<file path="config.mk">
export PLATFORM = asap7
export DESIGN_NAME = regfile_port_arbiter
export DESIGN_NICKNAME = d
export VERILOG_FILES = /design/src/rtl/regfile_port_arbiter_pkg.sv /design/src/rtl/regfile_port_arbiter_rr_arbiter_2.sv /design/src/rtl/regfile_port_arbiter.sv
export SDC_FILE = /design/constraint.sdc
export NUM_CORES = 1
export LEC_CHECK = 0
export ABC_AREA = 1
export BUFFER_PORTS_ARGS = -buffer_cell BUFx2_ASAP7_75t_R
export CAP_MARGIN = 5
export CORE_AREA = 1.5 1.5 15.2 15.4
export CORNER = TC
export DETAILED_ROUTE_END_ITERATION = 7
export DIE_AREA = 0 0 16.7 16.9
export HOLD_SLACK_MARGIN = 10.0
export PLACE_DENSITY_LB_ADDON = 0.15
export SYNTH_ARGS = -nofsm -noshare
export SYNTH_HDL_FRONTEND = slang
export SYNTH_HIERARCHICAL = 1
export SYNTH_MINIMUM_KEEP_SIZE = 0
export SYNTH_SLANG_ARGS = --single-unit
</file>
<file path="constraint.sdc">
# times in ps, capacitances in fF
create_clock -name clk -period 502 [get_ports clk]
set_input_delay 0 -clock clk [delete_from_list [all_inputs] [get_ports clk]]
set_output_delay 0 -clock clk [all_outputs]
set_load 1 [all_outputs]
</file>
<file path="src/rtl/regfile_port_arbiter_pkg.sv">
// rtl/regfile_port_arbiter_pkg.sv - shared op constants, FSM states and op classifier
package regfile_port_arbiter_pkg;

    localparam int DATA_WIDTH_DEF = 16;
    localparam int N_REG          = 16;

    localparam logic [7:0]  OP_READ    = 8'h22;
    localparam logic [7:0]  OP_WRITE   = 8'h21;
    localparam logic [3:0]  OP_ALU_NIB = 4'h1;
    localparam logic [15:0] OP_NOP     = 16'h0000;

    typedef enum logic [1:0] {
        ST_IDLE  = 2'd0,
        ST_ISSUE = 2'd1,
        ST_RESP  = 2'd2
    } state_t;

    typedef enum logic [1:0] {
        OPC_ILLEGAL = 2'd0,
        OPC_ALU     = 2'd1,
        OPC_READ    = 2'd2,
        OPC_WRITE   = 2'd3
    } op_class_t;

    // Decode the top byte/nibble of an op word into its class.
    function automatic op_class_t classify_op(input logic [15:0] op);
        if (op[15:12] == OP_ALU_NIB)     return OPC_ALU;
        else if (op[15:8] == OP_READ)    return OPC_READ;
        else if (op[15:8] == OP_WRITE)   return OPC_WRITE;
        else                             return OPC_ILLEGAL;
    endfunction

endpackage

</file>
<file path="src/rtl/regfile_port_arbiter_rr_arbiter_2.sv">
// rtl/regfile_port_arbiter_rr_arbiter_2.sv - two-way round-robin arbiter with host lock override
module rr_arbiter_2 (
    input  logic       clk,
    input  logic       reset,
    input  logic [1:0] i_req,
    input  logic       i_lock,
    input  logic       i_accept,
    output logic       o_gnt_valid,
    output logic       o_gnt_id
);

    logic r_last;

    // Pick the winner: host lock first, then alternate on contention.
    always_comb begin
        o_gnt_valid = |i_req;
        o_gnt_id    = 1'b0;
        if (i_lock && r_last && i_req[1]) begin
            o_gnt_id = 1'b1;
        end else if (i_req == 2'b11) begin
            o_gnt_id = ~r_last;
        end else if (i_req[1]) begin
            o_gnt_id = 1'b1;
        end
    end

    // Remember who won the last accepted request; reset favours requester 0.
    always_ff @(posedge clk or posedge reset) begin
        if (reset) begin
            r_last <= 1'b1;
        end else if (i_accept) begin
            r_last <= o_gnt_id;
        end
    end

endmodule

</file>
<file path="src/rtl/regfile_port_arbiter.sv">
// rtl/regfile_port_arbiter.sv - arbitrates two requesters onto one register file port
module regfile_port_arbiter
    import regfile_port_arbiter_pkg::*;
#(
    parameter int DATA_WIDTH = DATA_WIDTH_DEF,
    parameter int ADDR_WIDTH = $clog2(N_REG)
) (
    input  logic                       clk,
    input  logic                       reset,
    input  logic [1:0]                 req_valid,
    output logic [1:0]                 req_ready,
    input  logic [1:0][DATA_WIDTH-1:0] req_op,
    input  logic [1:0][ADDR_WIDTH-1:0] req_addr_1,
    input  logic [1:0][ADDR_WIDTH-1:0] req_addr_2,
    input  logic [1:0][ADDR_WIDTH-1:0] req_addr_3,
    input  logic [1:0][DATA_WIDTH-1:0] req_wdata,
    input  logic                       req_lock_1,
    output logic [DATA_WIDTH-1:0]      rf_op,
    output logic [ADDR_WIDTH-1:0]      rf_addr_1,
    output logic [ADDR_WIDTH-1:0]      rf_addr_2,
    output logic [ADDR_WIDTH-1:0]      rf_addr_3,
    output logic [DATA_WIDTH-1:0]      rf_write_data,
    input  logic [DATA_WIDTH-1:0]      rf_read_data_1,
    input  logic [DATA_WIDTH-1:0]      rf_read_data_2,
    input  logic [DATA_WIDTH-1:0]      rf_read_data_reg,
    input  logic [DATA_WIDTH-1:0]      alu_result,
    output logic                       rsp_valid,
    input  logic                       rsp_ready,
    output logic                       rsp_id,
    output logic                       rsp_err,
    output logic [DATA_WIDTH-1:0]      rsp_rdata_1,
    output logic [DATA_WIDTH-1:0]      rsp_rdata_2,
    output logic [DATA_WIDTH-1:0]      rsp_rdata_reg,
    output logic                       busy,
    output logic [15:0]                ops_done
);

    state_t                r_state;
    state_t                w_state_nxt;
    op_class_t             r_class;
    logic                  r_id;
    logic [DATA_WIDTH-1:0] r_op;
    logic [ADDR_WIDTH-1:0] r_addr_1;
    logic [ADDR_WIDTH-1:0] r_addr_2;
    logic [ADDR_WIDTH-1:0] r_addr_3;
    logic [DATA_WIDTH-1:0] r_wdata;
    logic [DATA_WIDTH-1:0] r_rdata_1;
    logic [DATA_WIDTH-1:0] r_rdata_2;
    logic [DATA_WIDTH-1:0] r_rdata_reg;
    logic [15:0]           r_ops_done;

    logic                  w_gnt_valid;
    logic                  w_gnt_id;
    logic                  w_accept;
    logic                  w_rsp_done;

    rr_arbiter_2 u_arb (
        .clk         (clk),
        .reset       (reset),
        .i_req       (req_valid),
        .i_lock      (req_lock_1),
        .i_accept    (w_accept),
        .o_gnt_valid (w_gnt_valid),
        .o_gnt_id    (w_gnt_id)
    );

    // State register.
    always_ff @(posedge clk or posedge reset) begin
        if (reset) begin
            r_state <= ST_IDLE;
        end else begin
            r_state <= w_state_nxt;
        end
    end

    // Next state plus all handshake and register-file drive outputs.
    always_comb begin
        w_state_nxt   = r_state;
        req_ready     = 2'b00;
        w_accept      = 1'b0;
        w_rsp_done    = 1'b0;
        rf_op         = DATA_WIDTH'(OP_NOP);
        rf_addr_1     = '0;
        rf_addr_2     = '0;
        rf_addr_3     = '0;
        rf_write_data = '0;
        rsp_valid     = 1'b0;
        rsp_err       = 1'b0;
        busy          = (r_state != ST_IDLE);
        case (r_state)
            ST_IDLE: begin
                if (w_gnt_valid && !reset) begin
                    req_ready[w_gnt_id] = 1'b1;
                end
                w_accept = |(req_valid & req_ready);
                if (w_accept) begin
                    w_state_nxt = ST_ISSUE;
                end
            end
            ST_ISSUE: begin
                if (r_class != OPC_ILLEGAL) begin
                    rf_op     = r_op;
                    rf_addr_1 = r_addr_1;
                    rf_addr_2 = r_addr_2;
                    rf_addr_3 = r_addr_3;
                    if (r_class == OPC_ALU) begin
                        rf_write_data = alu_result;
                    end else if (r_class == OPC_WRITE) begin
                        rf_write_data = r_wdata;
                    end
                end
                w_state_nxt = ST_RESP;
            end
            ST_RESP: begin
                rsp_valid  = 1'b1;
                rsp_err    = (r_class == OPC_ILLEGAL);
                w_rsp_done = rsp_ready;
                if (rsp_ready) begin
                    w_state_nxt = ST_IDLE;
                end
            end
            default: begin
                w_state_nxt = ST_IDLE;
            end
        endcase
    end

    // Latch the winning request on accept and capture read data at the end of issue.
    always_ff @(posedge clk or posedge reset) begin
        if (reset) begin
            r_class     <= OPC_ILLEGAL;
            r_id        <= 1'b0;
            r_op        <= '0;
            r_addr_1    <= '0;
            r_addr_2    <= '0;
            r_addr_3    <= '0;
            r_wdata     <= '0;
            r_rdata_1   <= '0;
            r_rdata_2   <= '0;
            r_rdata_reg <= '0;
        end else if (w_accept) begin
            r_class  <= classify_op(req_op[w_gnt_id][15:0]);
            r_id     <= w_gnt_id;
            r_op     <= req_op[w_gnt_id];
            r_addr_1 <= req_addr_1[w_gnt_id];
            r_addr_2 <= req_addr_2[w_gnt_id];
            r_addr_3 <= req_addr_3[w_gnt_id];
            r_wdata  <= req_wdata[w_gnt_id];
        end else if (r_state == ST_ISSUE) begin
            if (r_class == OPC_ILLEGAL) begin
                r_rdata_1   <= '0;
                r_rdata_2   <= '0;
                r_rdata_reg <= '0;
            end else begin
                r_rdata_1   <= rf_read_data_1;
                r_rdata_2   <= rf_read_data_2;
                r_rdata_reg <= rf_read_data_reg;
            end
        end
    end

    // Count completed responses; wraps naturally at 16 bits.
    always_ff @(posedge clk or posedge reset) begin
        if (reset) begin
            r_ops_done <= 16'h0000;
        end else if (w_rsp_done) begin
            r_ops_done <= r_ops_done + 16'h0001;
        end
    end

    assign rsp_id        = r_id;
    assign rsp_rdata_1   = r_rdata_1;
    assign rsp_rdata_2   = r_rdata_2;
    assign rsp_rdata_reg = r_rdata_reg;
    assign ops_done      = r_ops_done;

endmodule

</file>
==> results.sh, run 1 <==
export IMPL_grt_pass1_wl_mm=4.094
export IMPL_unrepaired_setup_endpoints_after_global_routing="false"
export IMPL_post_route_period_util_pct=87.52
export IMPL_initial_utilization_pct=49.79
export IMPL_power_per_cell_area_nw_per_um2=8418
export IMPL_die_width_um=16.70
export IMPL_timing_setup_critical_path_class="reg -> reg"
export IMPL_detail_route_wl_per_cell_um=2.071
export IMPL_ys_ff_latch=114
export IMPL_post_place_cells=1136
export IMPL_final_min_clock_period_ps=439.3
export IMPL_dp_hpwl_mm=1.793
export IMPL_max_cap_violations=0
export IMPL_grt_overflow_total=0
export IMPL_worstSetupStartpointType="flip-flop"
export IMPL_number_of_remaining_drc_errors=0
export IMPL_area_growth_pct=72.60
export IMPL_vias=10260
export IMPL_status="finished, violations left"
export IMPL_timing_critical_path_buf_inv=8
export IMPL_ys_warn_count=33
export IMPL_clkLatencyLatePin_ps=84
export IMPL_via_per_inst=6.095
export IMPL_worst_path_max_delay_cell="BUFx3"
export IMPL_worstPathRequired_ps=570
export IMPL_tritoncts="built"
export IMPL_final_layout_size_suffix_gt1_share_pct=59.04
export IMPL_netlist_top_cells_area="DFFASRHQNx1 46%, AOI21x1 11%, AO22x1 9.0%, AND2x2 7.8%, NOR2x1 7.1%"
export IMPL_finalNonFillerCells=1684
export IMPL_buffer_ports_inserted=271
export IMPL_ioPinCount=272
export IMPL_p_total_mw=1.361
export IMPL_violated_checks="hold timing"
export IMPL_hold_worst_slack_ps=-14.09
export IMPL_insertedDiodeCount=0
export IMPL_yosys_most_used_dff="DFFASRHQNx1"
export IMPL_yosys_area_top_type="DFFASRHQNx1"
export IMPL_grt_pass1_vias=8169
export IMPL_antenna_violating_nets_post_route=0
export IMPL_synth_area_um2=93.66
export IMPL_numCtsBuffers=17
export IMPL_timing_worst_slew_pin_value_ps=237.7
export IMPL_netlist_instances=680
export IMPL_cts_num_sinks=114
export IMPL_finalWirelength_mm=3.487
export IMPL_fp_coreArea_um2=188.1
export IMPL_drt_iter0_drc=177
export IMPL_slew_viol_final=0
export IMPL_leakagePower_nw=126.2
export IMPL_synth_async_sr_flop_share_pct=100.0
export IMPL_path_delay_family="buffers and inverters"
export IMPL_crit_path_max_incr_delay_ps=67
export IMPL_cts_root_to_sink_buffers=2
export IMPL_fp_dieArea_um2=282.2
export IMPL_floorplan_die_height_um=16.90
export IMPL_grt_total_usage_pct=11.30
export IMPL_worst_path_most_repeated_cell="BUFx2"
export IMPL_gp_routability_congestion=0.5685
export IMPL_max_freq_mhz=2276
export IMPL_timing_final_hold_violations=27
export IMPL_synth_avg_cell_area_um2=0.1377
export IMPL_worstPathMaxFanout=22
export IMPL_ctsRootBufferMaster="BUFx4"
export IMPL_worstPathCellList="OAI21x1 > INVx2 > INVx3 > BUFx3 > NAND2x1 > BUFx2 > NAND2x1 > BUFx2 > NAND2x1 > NOR2x1 > BUFx2 > AOI21x1 > BUFx2 > AOI21x1 > BUFx2"
export IMPL_slew_headroom_pct=25.72
export IMPL_finish_net_count=1727
export IMPL_worstPathArrival_ps=507
export IMPL_holdCritPathClass="in -> reg"
export IMPL_synth_seq_area_share_pct=46.14
export IMPL_max_vdd_ir_drop_mv=3.152
export IMPL_cts_htree_levels=4
export IMPL_setup_viol_count_final=0
export IMPL_final_util_pct=85.93
export IMPL_path_clk_slew_ps=16
export IMPL_post_cts_setup_inserts=0
export IMPL_synth_top_cell_area_share_pct=46.14
export IMPL_yosys_cell_types_count=22
export IMPL_finalClockSkew_ps=5.903
export IMPL_grt_start_max_net_pins=114
export IMPL_placementRows=51
export IMPL_setup_tns_ps=0
export IMPL_firstDrtPassIters=4
export IMPL_worst_setup_path_end_kind="flip-flop"
-- through the flow --
step	setup slack, ps	cell area, um2
4_1_cts	97.46	141.2
2_1_floorplan	109.5	98.56
6_report	62.67	161.7
5_1_grt	48.05	161.7
3_5_place_dp	119.7	119.0
3_3_place_gp	125.5	119.0
-- worst paths after layout --
check	from	endpoint	slack [ps]	cells past startpoint
setup / recovery	u_arb/r_last	r_class[0]	63	15
hold / removal	req_wdata[16]	r_wdata[0]	-14	6
setup reg to reg	u_arb/r_last	r_class[0]	63	15
hold reg to reg	ops_done[7]	ops_done[7]	66	1
max in group asynchronous	reset	rsp_rdata_1[14]	372	8
min in group asynchronous	reset	u_arb/r_last	19	8
-- cells in the mapped netlist (3+ instances only) --
cell type	n
INVx1	128
DFFASRHQNx1	114
AOI21x1	85
AND2x2	83
NOR2x1	76
AO22x1	64
NAND2x1	43
BUFx2	26
XOR2x2	13
AND3x1	8
OAI21x1	8
BUFx3	7
NAND3x1	5
BUFx6f	4
OR2x2	4
INVx2	3
-- kinds of logic (layout without fill, tap and decap cells) --
logic type / after synthesis / after routing / share of synthesized area [%]
DFF: 114 / 114 / 46.14
AOI/OAI and AO/OA: 161 / 161 / 20.95
other: 2 / 114 / 0.09340
xor gates and xnor gates: 13 / 13 / 2.226
buffers and inverters: 169 / 959 / 9.542
and+or+nand+nor: 221 / 221 / 21.05
-- metal layers --
metal  GRT usage (%)  part of all wire [%]  up-vias  routed length [um]
M3             21.88                    50     1006                1750
M2             23.71                    29     5254                1001
M5             4.426                   6.4        6                 224
M4             5.625                    15      213                 507
M1                 -                     -     3785                   -
M6                 0                 0.086        0                   3
M7                 0                     0        -                   0
-- area by class of cell --
cell class	instances	area (um2)
timing repair buffer	795	58.19
tie	114	4.986
multi-input combinational	395	41.42
sequential	114	43.22
clock inverter	10	0.9040
clock buffer	22	4.097
fill	720	26.46
tap	102	2.974
inverter	132	5.876
-- placed cells by master (no fill, tap or decap) --
cell type    synthesis  final
AND2x2              83     83
AND3x1               8      8
AND4x1               1      1
AO21x1               2      2
AO22x1              64     64
AOI21x1             85     85
BUFx10               0     18
BUFx2               26    789
BUFx3                7      6
BUFx4                0      1
BUFx6f               4      2
BUFx8                0      1
DFFASRHQNx1        114    114
INVx1              128    127
INVx2                3      3
INVx3                1      3
INVx4                0      6
INVx5                0      3
NAND2x1             43     43
NAND3x1              5      5
NOR2x1              76     76
OA21x2               2      2
OAI21x1              8      8
OR2x2                4      4
OR3x1                1      1
TIEHIx1              2    114
XOR2x2              13     13
-- what timing repair did --
action                                  in CTS  in global routing
endpoints found under the hold margin      221                131
hold buffers                               235                281
endpoints found under the setup margin       0                  0
gates resized for setup                      0                  0
-- worst reg2reg max path, delay by kind of cell (launching register included) --
kind | cells | stage delay [ps]
buf+inv | 8 | 262
flops | 1 | 64
simple gates | 4 | 55
compound gates | 3 | 42
-- report_power, final --
group | switching, mW | internal (mW) | leakage [nW]
registers | 0.0452 | 0.399 | 19.6
logic | 0.298 | 0.319 | 99.5
clock network | 0.124 | 0.176 | 7.09
Power figures use the tool's default switching activity.
==> run 2, diff against run 1 <==
Settings changed: CORE_AREA 1.5 1.5 15.2 15.4 to 1.5 1.5 14.6 14.8, DIE_AREA 0 0 16.7 16.9 to 0 0 16.1 16.3, SYNTH_HIERARCHICAL 1 to unset, SYNTH_MINIMUM_KEEP_SIZE 0 to unset.
==> results.sh, run 2 <==
export IMPL_final_setup_worst_slack_ps=95.35
export IMPL_final_layout_size_suffix_gt1_share_pct=60.26
export IMPL_worstPathRequired_ps=566
export IMPL_most_common_library_cell_in_the_layout_ignoring_fill_and_taps="BUFx2"
export IMPL_placementRows=48
export IMPL_timing_critical_path_buf_inv=3
export IMPL_cts_htree_levels=4
export IMPL_setup_reg_to_reg_worst_slack_ps=95
export IMPL_dp_hpwl_mm=1.730
export IMPL_timing_worst_slew_pin_value_ps=234.4
export IMPL_worstHoldPathCells=3
export IMPL_yosys_area_top_type="DFFASRHQNx1"
export IMPL_area_growth_pct=75.67
export IMPL_worstPathMaxFanout=52
export IMPL_p_sw_mw=0.4052
export IMPL_fp_coreArea_um2=169.4
export IMPL_setup_tns_ps=0
export IMPL_antenna_violating_nets_post_route=0
export IMPL_share_comb_of_total_power_pct=40.7
export IMPL_power_share_sequential_pct=33.2
export IMPL_worst_path_most_repeated_cell="BUFx2"
export IMPL_drt_iter0_drc=349
export IMPL_final_min_clock_period_ps=406.6
export IMPL_worst_setup_path_end_kind="flip-flop"
export IMPL_max_cap_violations=0
export IMPL_cts_root_to_sink_buffers=2
export IMPL_vias=9697
export IMPL_synth_top_cell_area_share_pct=51.19
export IMPL_grt_pass1_vias=7559
export IMPL_fp_dieArea_um2=262.4
export IMPL_netlist_top_cells_area="DFFASRHQNx1 51%, NOR2x1 9.0%, AO22x1 8.5%, INVx1 5.1%, AO221x1 3.5%"
export IMPL_ys_ff_latch=114
export IMPL_synth_seq_area_share_pct=51.19
export IMPL_grt_pass1_wl_mm=4.019
export IMPL_leakagePower_nw=114.5
export IMPL_ys_warn_count=1
export IMPL_hold_worst_slack_ps=-34.66
export IMPL_place_ws_ps=161.0
export IMPL_insertedDiodeCount=0
export IMPL_synth_area_um2=84.42
export IMPL_power_per_cell_area_nw_per_um2=8384
export IMPL_synth_most_common_cell="DFFASRHQNx1"
export IMPL_synth_async_sr_flop_share_pct=100.0
export IMPL_path_clk_slew_ps=14
export IMPL_firstDrtPassIters=4
export IMPL_max_freq_mhz=2459
export IMPL_numCtsBuffers=17
export IMPL_worstPathCellList="AND2x2 > AND2x4 > AND2x2 > AO221x1 > BUFx2 > BUFx2 > BUFx2"
export IMPL_yosys_most_used_dff="DFFASRHQNx1"
export IMPL_worstSetupStartpointType="flip-flop"
export IMPL_netlist_instances=547
export IMPL_cts_num_sinks=114
export IMPL_finish_net_count=1540
export IMPL_ioPinCount=272
export IMPL_rr_worst_depth=7
export IMPL_finalWirelength_mm=3.492
export IMPL_via_per_inst=6.508
export IMPL_ctsRootBufferMaster="BUFx4"
export IMPL_ys_top_cells_by_count="114 x DFFASRHQNx1, 98 x INVx1, 87 x NOR2x1"
export IMPL_cp_num_cells=7
export IMPL_number_of_remaining_drc_errors=0
export IMPL_grt_overflow_total=0
export IMPL_floorplan_die_height_um=16.30
export IMPL_tritoncts="built"
export IMPL_yosys_cell_types_count=33
export IMPL_worst_path_max_delay_cell="AND2x2"
export IMPL_slew_headroom_pct=26.76
export IMPL_finalClockSkew_ps=4.572
export IMPL_timing_final_hold_violations=33
export IMPL_crit_path_max_incr_delay_ps=95
export IMPL_clkLatencyLatePin_ps=82
export IMPL_initial_utilization_pct=49.85
export IMPL_slew_viol_final=0
export IMPL_gp_routability_congestion=0.5858
export IMPL_post_place_cells=1002
export IMPL_power_clock_fraction_pct=26.1
export IMPL_intPower_mw=0.8379
export IMPL_grt_total_usage_pct=12.00
export IMPL_unrepaired_setup_endpoints_after_global_routing="false"
export IMPL_grt_start_max_net_pins=115
export IMPL_buffer_ports_inserted=271
export IMPL_holdCritPathClass="in -> reg"
export IMPL_path_delay_family="simple AND/OR/NAND/NOR gates"
export IMPL_setup_viol_count_final=0
export IMPL_worstPathArrival_ps=470
export IMPL_swShare_pct=32.59
export IMPL_finalNonFillerCells=1490
export IMPL_max_vdd_ir_drop_mv=3.168
export IMPL_synth_avg_cell_area_um2=0.1543
export IMPL_status="finished, violations left"
export IMPL_timing_setup_critical_path_class="reg -> reg"
export IMPL_detail_route_wl_per_cell_um=2.344
export IMPL_violated_checks="hold timing"
export IMPL_most_common_layout_cells="729 x BUFx2, 114 x DFFASRHQNx1, 114 x TIEHIx1"
export IMPL_post_cts_setup_inserts=0
export IMPL_post_route_period_util_pct=81.01
export IMPL_die_width_um=16.10
==> run 2: worst min-delay path: cells and delay by family <==
kind,cells,cell delay [ps]
AOI/OAI and AO/OA,1,29
buffers and inverters,2,33
==> run 2: cell families (layout without fill, tap and decap cells) <==
family | after synthesis | in the layout | synth area share (%)
and+or+nand+nor | 149 | 149 | 16.15
AOI/OAI and AO/OA | 140 | 140 | 21.73
buffers and inverters | 132 | 866 | 8.774
DFF | 114 | 114 | 51.19
xor gates and xnor gates | 11 | 11 | 2.107
other | 1 | 114 | 0.05181
==> run 2: per-layer routing <==
| metal | up-vias | global-route usage (%) | wire (um) |
|---|---|---|---|
| M7 | - | 0 | 4 |
| M3 | 1100 | 23.76 | 1817 |
| M6 | 2 | 0 | 0 |
| M1 | 3363 | - | - |
| M5 | 2 | 5.185 | 253 |
| M2 | 5008 | 24.55 | 926 |
| M4 | 222 | 5.551 | 490 |
==> run 2: power by group through the flow <==
stage	Sequential [mW]	Clock (mW)	Combinational, mW
floorplan	0.401	0	0.223
global placement	0.408	0	0.305
detailed placement	0.407	0	0.310
CTS	0.404	0.320	0.383
global route	0.415	0.333	0.522
finish	0.413	0.325	0.506
==> run 2: final cells by class <==
type	count	area [um2]
repair buffers	731	53.39
flip-flops and latches	114	43.22
multi-input cells	300	33.75
fillers	583	21.07
clock buffers	26	4.986
tie cells	114	4.986
inverters	104	4.739
well taps	96	2.799
clock inverters	5	0.4228
==> run 2: final timing paths <==
kind / to / startpoint
max in group asynchronous: u_arb.r_last / reset
worst min-delay path: r_op[6] / req_op[6]
worst max register to register: r_addr_1[2] / r_state[1]
worst min register to register: ops_done[9] / ops_done[9]
worst max-delay path: r_addr_1[2] / r_state[1]
min in group asynchronous: ops_done[14] / reset
==> run 2: metrics by stage <==
step | power [mW] | hold WS, ps | utilization (%) | area (um2)
floorplan | 0.6234 | 6.378 | - | 89.36
global placement | 0.7128 | 23.05 | 64.70 | 109.6
detailed placement | 0.7172 | 23.45 | 64.70 | 109.6
CTS | 1.107 | -57.36 | 76.80 | 130.1
global route | 1.270 | -39.48 | 87.56 | 148.3
finish | 1.243 | -34.66 | 87.56 | 148.3
==> run 2: timing repair <==
action / 4_1_cts / 5_1_grt
hold endpoints to repair: 219 / 218
resized for setup: 0 / 0
hold buffers: 207 / 250
==> run 3, diff against run 2 <==
Settings changed: ABC_AREA 1 to 0, CORE_AREA 1.5 1.5 14.6 14.8 to 1.5 1.5 14.4 14.6, DIE_AREA 0 0 16.1 16.3 to 0 0 15.9 16.1.
Clock period 502 ps to 380 ps, I/O delays scaled along.
==> results.sh, run 3 <==
export IMPL_status="finished, violations left"
export IMPL_violated_checks="hold timing"
export IMPL_path_clk_slew_ps=14
export IMPL_post_place_cells=962
export IMPL_vias=9429
export IMPL_final_min_clock_period_ps=359.2
export IMPL_timing_worst_slew_pin_value_ps=224.5
export IMPL_max_cap_violations=0
export IMPL_gp_routability_congestion=0.5919
export IMPL_power_per_cell_area_nw_per_um2=10240
export IMPL_die_width_um=15.90
export IMPL_grt_pass1_wl_mm=3.732
export IMPL_synth_top_cell_area_share_pct=53.91
export IMPL_firstDrtPassIters=4
export IMPL_holdCritPathClass="in -> reg"
export IMPL_setup_tns_ps=0
export IMPL_global_route_peak_usage_layer="M3"
export IMPL_use_m4_pct=6.655
export IMPL_floorplan_die_height_um=16.10
export IMPL_max_vdd_ir_drop_mv=3.654
export IMPL_synth_avg_cell_area_um2=0.1575
export IMPL_cts_htree_levels=4
export IMPL_setup_viol_count_final=0
export IMPL_ys_ff_latch=114
export IMPL_netlist_top_cells_area="DFFASRHQNx1 54%, AO222x2 8.1%, AO22x1 7.9%, INVx1 6.5%, OA211x2 3.3%"
export IMPL_post_cts_setup_inserts=0
export IMPL_timing_final_hold_violations=34
export IMPL_cts_hold_fix_buffers=201
export IMPL_max_freq_mhz=2784
export IMPL_unrepaired_setup_endpoints_after_global_routing="false"
export IMPL_dp_hpwl_mm=1.711
export IMPL_placementRows=48
export IMPL_cts_num_sinks=114
export IMPL_initial_utilization_pct=48.13
export IMPL_yosys_cell_types_count=28
export IMPL_grt_overflow_total=0
export IMPL_synth_most_common_cell="INVx1"
export IMPL_finish_net_count=1484
export IMPL_worstPathArrival_ps=435
export IMPL_synth_seq_area_share_pct=53.91
export IMPL_clkLatencyLatePin_ps=82
export IMPL_synth_area_um2=80.16
export IMPL_leakagePower_nw=114.1
export IMPL_final_area_um2=143.4
export IMPL_final_layout_size_suffix_gt1_share_pct=64.38
export IMPL_insertedDiodeCount=0
export IMPL_fp_coreArea_um2=166.6
export IMPL_ys_warn_count=1
export IMPL_global_route_usage_m2_pct=21.52
export IMPL_via_per_inst=6.571
export IMPL_most_common_layout_cells="714 x BUFx2, 119 x INVx1, 114 x DFFASRHQNx1, 114 x TIEHIx1, 48 x AO22x1"
export IMPL_area_growth_pct=78.90
export IMPL_fp_dieArea_um2=256.0
export IMPL_synth_async_sr_flop_share_pct=100.0
export IMPL_tritoncts="built"
export IMPL_worstHoldPathCells=3
export IMPL_numCtsBuffers=17
export IMPL_post_route_period_util_pct=94.52
export IMPL_critPathLaunch="r_state[1]"
export IMPL_timing_setup_critical_path_class="reg -> reg"
export IMPL_slew_viol_final=0
export IMPL_most_common_library_cell_in_the_layout_ignoring_fill_and_taps="BUFx2"
export IMPL_cts_root_to_sink_buffers=2
export IMPL_ioPinCount=272
export IMPL_worstPathMaxFanout=37
export IMPL_nFillCells=581
export IMPL_worstPathRequired_ps=455
export IMPL_buffer_ports_inserted=271
export IMPL_hold_path_startpoint="req_wdata[20]"
export IMPL_ctsRootBufferMaster="BUFx4"
export IMPL_finalNonFillerCells=1435
export IMPL_worstSetupStartpointType="flip-flop"
export IMPL_rr_worst_depth=7
export IMPL_grt_total_usage_pct=11.49
export IMPL_placement_cell_area_um2=105.9
export IMPL_slew_headroom_pct=29.85
export IMPL_yosys_most_used_dff="DFFASRHQNx1"
export IMPL_final_util_pct=86.10
export IMPL_netlist_instances=509
export IMPL_finalClockSkew_ps=4.888
export IMPL_p_total_mw=1.469
export IMPL_grt_start_max_net_pins=64
export IMPL_grt_pass1_vias=7403
export IMPL_cts_resized_gates=0
export IMPL_antenna_violating_nets_post_route=0
export IMPL_crit_reg2reg_launch="r_state[1]"
export IMPL_yosys_area_top_type="DFFASRHQNx1"
export IMPL_setup_reg_to_reg_worst_slack_ps=21
export IMPL_detail_route_wl_per_cell_um=2.376
export IMPL_gr_usage_m3_pct=22.71
export IMPL_drt_iter0_drc=282
export IMPL_ys_top_cells_by_count="120 x INVx1, 114 x DFFASRHQNx1, 48 x AO22x1"
export IMPL_finalWirelength_mm=3.410
export IMPL_hold_worst_slack_ps=-36.11
export IMPL_worst_setup_path_end_kind="flip-flop"
export IMPL_number_of_remaining_drc_errors=0
run 3: final timing paths:
| path | endpoint |
|---|---|
| min | r_wdata[4] |
| min in group asynchronous | u_arb.r_last |
| max | r_op[5] |
| min reg2reg | ops_done[15] |
| max in group asynchronous | r_addr_1[2] |
| max reg2reg | r_op[5] |
run 3: power by group:
part | internal [mW] | switching [mW]
combinational | 0.317 | 0.236
sequential | 0.432 | 0.0646
clock | 0.265 | 0.155
run 3: layout make-up:
type                            instances  area, um2  area share, %
Clock buffer                           26      4.855          3.386
Inverter                              121      5.336          3.721
Timing Repair Buffer                  718      52.60          36.68
Tie cell                              114      4.986          3.477
Multi-Input combinational cell        240      29.15          20.32
Tap cell                               96      2.799          1.952
Sequential cell                       114      43.22          30.13
Clock inverter                          6     0.4666         0.3253
run 3: logic make-up (layout without fill, tap and decap cells):
family | count (synthesis) | in the layout | share of synthesized area, %
AND/OR/NAND/NOR | 96 | 96 | 10.82
buffers and inverters | 154 | 871 | 9.676
other | 1 | 114 | 0.05457
flip-flops | 114 | 114 | 53.91
XOR/XNOR | 16 | 16 | 3.219
AO/OA/AOI/OAI | 128 | 128 | 22.32
run 3: worst max-delay path, cell delays in order, from the launching register on:
cell         delay [ps]
DFFASRHQNx1          84
NAND2x1              36
OR3x1                37
NOR2x2               67
AO222x2              67
BUFx2                21
BUFx2                18
BUFx2                18
run 3: layer usage:
metal,part of all wire (%),routed length [um]
M2,26,890
M3,51,1754
M4,14,493
M5,7.5,256
M6,0.088,3
M7,0.29,10
run 3: per-stage QoR:
step,setup WS (ps),hold slack [ps]
4_1_cts,31.33,-57.73
2_1_floorplan,83.65,-3.631
3_5_place_dp,70.34,17.32
5_1_grt,14.36,-40.32
6_report,20.82,-36.11
3_3_place_gp,75.80,17.05
